### config.mk
export PLATFORM = asap7
export DESIGN_NAME = adc_capture_buffer
export DESIGN_NICKNAME = d
export VERILOG_FILES = /design/src/rtl/adc_cap_pkg.sv /design/src/rtl/adc_capture_buffer_sample_ram.sv /design/src/rtl/adc_capture_buffer.sv
export SDC_FILE = /design/constraint.sdc
export NUM_CORES = 2
export LEC_CHECK = 0
export BUFFER_PORTS_ARGS = -buffer_cell BUFx2_ASAP7_75t_R
export CORE_ASPECT_RATIO = 0.6
export CORE_UTILIZATION = 34
export CORNER = BC
export DETAILED_ROUTE_END_ITERATION = 16
export GPL_TIMING_DRIVEN = 1
export PLACE_DENSITY = 0.56
export SLEW_MARGIN = 20
export SYNTH_ARGS = -nofsm -noshare
export SYNTH_HDL_FRONTEND = slang
export SYNTH_SLANG_ARGS = --single-unit
export TNS_END_PERCENT = 1
### constraint.sdc
# times in ps, capacitances in fF
create_clock -name clk -period 1023 [get_ports clk]
set_input_delay 102.3 -clock clk [delete_from_list [all_inputs] [get_ports clk]]
set_output_delay 102.3 -clock clk [all_outputs]
set_load 0.5 [all_outputs]
### src/rtl/adc_cap_pkg.sv
// Shared constants for the ADC capture buffer: sample width, default depth
// and the FSM state encodings that also drive the status/debug output.
package adc_cap_pkg;

    localparam int SAMPLE_W       = 8;
    localparam int DEPTH_LOG2_DEF = 8;

    localparam logic [1:0] ST_IDLE    = 2'd0;
    localparam logic [1:0] ST_ARMED   = 2'd1;
    localparam logic [1:0] ST_CAPTURE = 2'd2;
    localparam logic [1:0] ST_DONE    = 2'd3;

endpackage

### src/rtl/adc_capture_buffer_sample_ram.sv
// Capture storage: one write port, one registered read port, no reset so it
// maps onto a block RAM.
module sample_ram
    import adc_cap_pkg::*;
#(
    parameter int DEPTH_LOG2 = DEPTH_LOG2_DEF
) (
    input  logic                  clk,
    input  logic                  we,
    input  logic [DEPTH_LOG2-1:0] waddr,
    input  logic [SAMPLE_W-1:0]   wdata,
    input  logic [DEPTH_LOG2-1:0] raddr,
    output logic [SAMPLE_W-1:0]   rdata
);

    logic [SAMPLE_W-1:0] mem [2**DEPTH_LOG2];
    logic [SAMPLE_W-1:0] rdata_q;

    always_ff @(posedge clk) begin
        if (we) begin
            mem[waddr] <= wdata;
        end
        rdata_q <= mem[raddr];
    end

    assign rdata = rdata_q;

endmodule

### src/rtl/adc_capture_buffer.sv
// Triggered ADC capture: decimated sampling, level-crossing trigger, fills
// sample_ram once, then serves it a byte at a time to the SPI readout.
//
// state   | meaning
// IDLE    | inert after reset, waits for arm
// ARMED   | watching strobed samples for a trigger
// CAPTURE | writing one sample per strobe until the buffer is full
// DONE    | buffer frozen, readout active until the next arm
module adc_capture_buffer
    import adc_cap_pkg::*;
#(
    parameter int DEPTH_LOG2 = DEPTH_LOG2_DEF,
    parameter int DECIM_W    = 8
) (
    input  logic                clk,
    input  logic                rst,
    input  logic [SAMPLE_W-1:0] adc_d,
    input  logic                arm,
    input  logic                force_trig,
    input  logic [SAMPLE_W-1:0] trig_level,
    input  logic                trig_rising,
    input  logic [DECIM_W-1:0]  decim,
    input  logic                rd_next,
    output logic [SAMPLE_W-1:0] rd_data,
    output logic                rd_valid,
    output logic                done,
    output logic [1:0]          state
);

    localparam logic [DEPTH_LOG2-1:0] LAST_ADDR = '1;

    logic [SAMPLE_W-1:0]   s_reg_q, s_reg_d;
    logic [SAMPLE_W-1:0]   prev_q, prev_d;
    logic                  prev_ok_q, prev_ok_d;
    logic [DECIM_W-1:0]    dcnt_q, dcnt_d;
    logic [1:0]            state_q, state_d;
    logic [DEPTH_LOG2-1:0] wr_ptr_q, wr_ptr_d;
    // Extra MSB marks "every address consumed" so rd_valid can fall cleanly.
    logic [DEPTH_LOG2:0]   rd_ptr_q, rd_ptr_d;
    logic                  rd_valid_q, rd_valid_d;

    logic                  strobe;
    logic                  crossing;
    logic                  trigger;
    logic                  ram_we;
    logic [DEPTH_LOG2-1:0] ram_waddr;
    logic [SAMPLE_W-1:0]   ram_rdata;

    always_comb begin
        strobe   = (dcnt_q == '0);
        crossing = trig_rising ? ((prev_q <  trig_level) && (s_reg_q >= trig_level))
                               : ((prev_q >= trig_level) && (s_reg_q <  trig_level));
        trigger  = strobe && (force_trig || (prev_ok_q && crossing));

        s_reg_d    = adc_d;
        prev_d     = prev_q;
        prev_ok_d  = prev_ok_q;
        dcnt_d     = dcnt_q;
        state_d    = state_q;
        wr_ptr_d   = wr_ptr_q;
        rd_ptr_d   = rd_ptr_q;
        rd_valid_d = rd_valid_q;
        ram_we     = 1'b0;
        ram_waddr  = wr_ptr_q;

        if (arm) begin
            dcnt_d     = '0;
            prev_ok_d  = 1'b0;
            state_d    = ST_ARMED;
            wr_ptr_d   = '0;
            rd_ptr_d   = '0;
            rd_valid_d = 1'b0;
        end else begin
            dcnt_d = (dcnt_q >= decim) ? '0 : dcnt_q + 1'b1;
            if (strobe) begin
                prev_d    = s_reg_q;
                prev_ok_d = 1'b1;
            end

            case (state_q)
                ST_IDLE: begin
                end
                ST_ARMED: begin
                    if (trigger) begin
                        ram_we    = 1'b1;
                        ram_waddr = '0;
                        wr_ptr_d  = DEPTH_LOG2'(1);
                        state_d   = ST_CAPTURE;
                    end
                end
                ST_CAPTURE: begin
                    if (strobe) begin
                        ram_we   = 1'b1;
                        wr_ptr_d = wr_ptr_q + 1'b1;
                        if (wr_ptr_q == LAST_ADDR) begin
                            state_d  = ST_DONE;
                            rd_ptr_d = '0;
                        end
                    end
                end
                ST_DONE: begin
                    if (rd_next && rd_valid_q) begin
                        rd_ptr_d = rd_ptr_q + 1'b1;
                    end
                end
            endcase

            // Uses the current state so rd_valid trails done by one clock.
            rd_valid_d = (state_q == ST_DONE) && !rd_ptr_d[DEPTH_LOG2];
        end
    end

    always_ff @(posedge clk or negedge rst) begin
        if (!rst) begin
            s_reg_q    <= '0;
            prev_q     <= '0;
            prev_ok_q  <= 1'b0;
            dcnt_q     <= '0;
            state_q    <= ST_IDLE;
            wr_ptr_q   <= '0;
            rd_ptr_q   <= '0;
            rd_valid_q <= 1'b0;
        end else begin
            s_reg_q    <= s_reg_d;
            prev_q     <= prev_d;
            prev_ok_q  <= prev_ok_d;
            dcnt_q     <= dcnt_d;
            state_q    <= state_d;
            wr_ptr_q   <= wr_ptr_d;
            rd_ptr_q   <= rd_ptr_d;
            rd_valid_q <= rd_valid_d;
        end
    end

    // Read address follows the next pointer, so the byte is ready one clock
    // after the consuming rd_next and back-to-back reads never repeat a byte.
    sample_ram #(
        .DEPTH_LOG2 (DEPTH_LOG2)
    ) u_ram (
        .clk   (clk),
        .we    (ram_we),
        .waddr (ram_waddr),
        .wdata (s_reg_q),
        .raddr (rd_ptr_d[DEPTH_LOG2-1:0]),
        .rdata (ram_rdata)
    );

    assign rd_data  = rd_valid_q ? ram_rdata : '0;
    assign rd_valid = rd_valid_q;
    assign done     = (state_q == ST_DONE);
    assign state    = state_q;

endmodule

Yosys cells after proc, flatten, opt, wreduce, memory -nomap -nowiden
Memory sizes are Yosys's and may differ from the RTL's. A register that Yosys moved wholly into a read port is not among the register bits.
Index checks and enable logic that the tools add are counted.
- output and inout bits: 12
- RAM bits: 2048
- logic and storage cells: 70
- bits in registers: 45
- memories: 1
- memories (memory ; words ; width ; read ports ; clocked after memory_dff ; wr ports ; line ; source):
    u_ram.mem ; 256 ; 8 ; 1 ; 1 ; 1 ; adc_capture_buffer_sample_ram.sv:16 ; logic [SAMPLE_W-1:0] mem [2**DEPTH_LOG2];
- muxes and demuxes: 31
- bitwise operators: 1
- $add $sub $neg: 3
- equality and inequality tests: 7
- reductions and logical operators: 14
- magnitude comparators: 5
- operator list (cell ; number):
    8-bit two-way mux ; 9
    9-bit two-way mux ; 5
    8-bit >= comparator ; 3
    9-bit one-hot mux with 2 select lines ; 1
    8-bit by 1-bit adder with 8-bit output (second input constant) ; 2
    8-bit less-than comparator ; 2
    8-bit one-hot mux with 2 select lines ; 1
    9-bit by 1-bit adder with 9-bit output (second input constant) ; 1
    1-bit two-way mux ; 9
    3-bit inequality test (second input constant) ; 3
    8-bit equality test (second input constant) ; 1
    8-bit logical NOT ; 1
    2-bit two-way mux ; 4
    1-bit logical AND ; 6
    2-bit equality test (second input constant) ; 2
    2-bit one-hot mux with 2 select lines ; 1
    4-bit AND reduction ; 1
    3-bit AND reduction ; 1
    3-bit nonzero test ; 1
    2-bit by 1-bit equality test with 1-bit output (second input constant) ; 1
    1-bit one-hot mux with 2 select lines ; 1
    2-bit AND reduction ; 1
    2-bit nonzero test ; 1
    1-bit logical NOT ; 1
    other kinds (2) ; 2

Longest topological paths before layout
- depth after elaboration: 11
- mapped depth: 17
- gate-level depth less buffers: 12

Cells and area by module
A second synthesis with hierarchy kept.
- cells, all modules: 11249
- area, all modules: 1426.668 um^2
- by module, submodules not included (module ; instances ; cells each ; area an instance (um^2)):
    sample_ram ; 1 ; 10960 ; 1386.019
    adc_capture_buffer ; 1 ; 289 ; 40.649

Least setup slack after synthesis
Ideal clock, no wire load.
- path kind: input -> register
- start point: in arm
- end point: reg u_ram.rdata_q[3], in the netlist u_ram.rdata[3] (read register of u_ram.mem)
- arrival time: 396.5 ps
- cell stages on the path: 15
- slack: 611.4 ps
- buffers on the path: 6
- setup time: 15.2 ps
- cells stage by stage: BUFx2 > OR3x1 > BUFx2 > OA33x2 > BUFx3 > AND2x2 > BUFx2 > BUFx2 > BUFx2 > AOI211x1 > OAI21x1 > OA211x2 > AOI22x1 > AND3x1 > AO211x2
- longest elaborated chain between the ends: 1
- RTL lines (element ; line ; source):
    from (decl) ; adc_capture_buffer.sv:18 ; input logic arm,
    9-bit two-way mux ; adc_capture_buffer.sv:66 ; if (arm) begin
    to (decl) ; adc_capture_buffer_sample_ram.sv:17 ; logic [SAMPLE_W-1:0] rdata_q;
No other way between the ends.
A chain may end at the register's enable or synchronous reset.

Worst setup path in the final report
- start point: reg rd_valid_q, in the netlist rd_valid
- end point: reg u_ram.rdata_q[3], in the netlist u_ram.rdata[3] (read register of u_ram.mem)
- longest elaborated chain between the ends: 5
- RTL lines (element ; line ; source):
    from (decl) ; adc_capture_buffer.sv:40 ; logic rd_valid_q, rd_valid_d;
    from (signal assigned) ; adc_capture_buffer.sv:131 ; rd_valid_q <= rd_valid_d;
    1-bit logical AND ; adc_capture_buffer.sv:102 ; if (rd_next && rd_valid_q) begin
    9-bit two-way mux ; adc_capture_buffer.sv:102 ;
    9-bit one-hot mux with 2 select lines ; adc_capture_buffer.sv:80 ; case (state_q)
    9-bit two-way mux (2 in a row) ; adc_capture_buffer.sv:66 ;
No other way between the ends. The select of a mux whose other input is x is not followed.

==> results.json <==
{
  "start_util_pct": 34.1,
  "drtIter0Drc": 3533,
  "slew_headroom_pct": 0.830,
  "final_antenna_net_count": 0,
  "core-area_mm2": 0.00440,
  "timing.critical_path.required_ps": 1112,
  "post_drt_wl_per_cell_um": 4.52,
  "synth_seq_area_share_pct": 41.1,
  "setup.worst_path.end_class": "register",
  "synthTopCellsByArea": "DFFHQNx1 (40%), AOI21x1 (16%), AND3x1 (14%), BUFx2 (5.8%), AO221x1 (4.1%)",
  "syn_area_mm2": 0.00150,
  "flow.area_growth_from_synthesis_pct": 1.29,
  "wl_m2_um": 19100,
  "totalWireLength_um": 49600,
  "grt_pass1_wl_um": 68300,
  "antenna_cells_inserted": 0,
  "final_layout_size_suffix_gt1_share_pct": 16.2,
  "postSynthAreaPerCell_um2": 0.135,
  "placement_rows": 190,
  "clock-skew-final_ps": 18.1,
  "drv_cap": 0,
  "post-synth-top-area-fraction_pct": 40.0,
  "timing_worst_setup_path_type": "register to register",
  "clock_tree.buffer_depth": 3,
  "synth-async-reset-ratio_pct": 2.14,
  "finalCritPeriodShare_pct": 75.6,
  "crit_fanout": 66,
  "yosysTopAreaCell": "DFFHQNx1",
  "drt_pre_antenna_iters": 6,
  "report.final.hold_viol_count": 0,
  "total_routing_usage_gr_pct": 12.1,
  "tightest_slew_ps": 317,
  "io_pins": 42,
  "yosys.cell_count.top_type": "AND3x1",
  "synth_warnings": 1,
  "ys_top_cells_by_count": "AND3x1 (2444), AOI21x1 (2061), DFFHQNx1 (2056)",
  "vdd_ir_drop_max_mv": 2.33,
  "h-tree-depth": 3,
  "setup_tns_ps": 0,
  "maximum_number_of_pins_on_one_net_before_global_route_repair": 133,
  "power_mw": 6.32,
  "cts-buffers-inserted": 95,
  "die_height_um": 53.5,
  "clk_pin_slew_ps": 19,
  "vias_in_the_first_global_route": 96800,
  "detailroute.wirelength.m3_um": 21000,
  "fmaxAchievable_ghz": 1.29,
  "fp.dieArea_mm2": 0.00469,
  "worst_ep_arrival_time_ps": 862,
  "setup_viol": 0,
  "worst_skew_pair.late_latency_ps": 107,
  "layout_min_cycle_time_ps": 774,
  "gr-total-overflow": 0,
  "detailroute.via_count": 117000,
  "synth.ff_latch_count": 2101,
  "power.static_leakage_nw": 1090,
  "cts.sink_count": 2101,
  "dominantRegCellSynth": "DFFHQNx1",
  "io_buffer_count": 41,
  "power_per_cell_area_mw_per_mm2": 4160,
  "synth.lib_cells_used.distinct": 54,
  "report.final.slew_viol_count": 0,
  "root_buffer": "BUFx24",
  "detailed_place_hpwl_um": 29300,
  "via_per_inst": 10.6,
  "detail_route.drc_violations": 0,
  "cts_tree": "built",
  "layout.nets": 10300,
  "dr_wl_m4_um": 8380,
  "synth_cells": 11100,
  "grt_setup_unrepaired": "no",
  "timing.critical_path.from_type": "register",
  "outcome": "complete, no violations",
  "chipWidth_um": 87.8,
  "hold_path_class": "primary input to register",
  "place.gp.congestion": 0.589
}
layout by cell type, fill, tap and decap left out, types with 47 or more instances in the layout:
cell and count:
NAND2x1 270, AOI21x1 2061, AND2x2 647, OA211x2 259
BUFx6f 69, BUFx3 92, BUFx2 82, AND3x1 2420
OA21x2 92, AO33x2 47, OR3x1 251, AND4x1 73
AO221x1 425, DFFHQNx1 2056, OR4x1 83, AO21x1 640
BUFx24 108, INVx1 60
where the power goes:
part	internal, mW	switching (mW)
logic	0.199	0.304
registers	3.09	0.0207
clock network	1.55	1.16
registers in the layout, summed over array words and instances (netlist names):
name and count:
u_ram.mem 2048, state 2, u_ram.rdata 8, wr_ptr_q 8, dcnt_q 8, rd_valid 1, prev_q 8, prev_ok_q 1
s_reg_q 8, rd_ptr_q 9
per-stage QoR:
stage / setup slack [ps] / hold WS, ps / cell area (µm²) / instances / utilization (%)
floorplan: 611 / 34.0 / 1500 / 11100 / -
global placement: 267 / 34.7 / 1450 / 10700 / 33.0
detailed placement: 268 / 35.1 / 1450 / 10700 / 33.0
CTS: 308 / 1.49 / 1510 / 10900 / 34.3
global route: 275 / 19.2 / 1520 / 11000 / 34.6
finish: 249 / 28.4 / 1520 / 11000 / 34.6
logic make-up after synthesis:
logic type | Yosys count | synth area share, %
DFF | 2101 | 41.1
adders and majority gates | 6 | 0.0525
buffers and inverters | 1316 | 6.37
other | 1 | 0.00292
xor gates and xnor gates | 8 | 0.0855
and+or+nand+nor | 3878 | 22.9
AOI/OAI and AO/OA | 3763 | 29.4
routing by layer:
| layer | part of all wire (%) | vias to the layer above | track usage, % |
|---|---|---|---|
| M2 | 39 | 66100 | 30.4 |
| M5 | 2.1 | 28 | 1.62 |
| M7 | 0 | - | 0.00353 |
| M4 | 17 | 757 | 6.22 |
| M1 | - | 38700 | - |
| M3 | 42 | 10900 | 21.2 |
| M6 | 0.083 | 0 | 0.0497 |
final cells by class:
type                    instances  area, µm²
fillers                     18700       2880
multi-input cells            7655        790
flip-flops and latches       2101        617
clock buffers                 146       52.3
repair buffers                260       33.0
well taps                     668       19.5
clock inverters                30       3.32
inverters                      65       3.03
tie cells                      45       1.97
timing repair:
item,4_1_cts,5_1_grt
endpoints found under the hold margin,23,0
resized for setup,0,0
hold buffers,27,0
setup buffers,0,0
worst max-delay path, stage by stage, from the launching register on:
cell	delay (ps)
DFFASRHQNx1	85
OR2x2	33
OR4x1	68
AND2x6	47
BUFx16f	28
BUFx6f	46
BUFx3	59
AND3x1	29
AO221x1	21
OA211x2	26
OR4x1	38
AOI22x1	35
AO33x2	45
AO211x2	25
final timing paths:
kind | start | to | slack (ps) | depth (start not counted)
max | rd_valid$_DFF_PN0_ | u_ram.rdata[3]$_DFF_P_ | 249 | 13
min | arm | rd_ptr_q[8]$_DFF_PN0_ | 28 | 2
max reg2reg | rd_valid$_DFF_PN0_ | u_ram.rdata[3]$_DFF_P_ | 249 | 13
min reg2reg | u_ram.mem[27][0]$_DFFE_PP_ | u_ram.mem[27][0]$_DFFE_PP_ | 35 | 1
max in group asynchronous | rst | rd_ptr_q[6]$_DFF_PN0_ | 935 | 2
min in group asynchronous | rst | dcnt_q[2]$_DFF_PN0_ | 32 | 2
No activity file was read; power rests on OpenSTA's default activity.
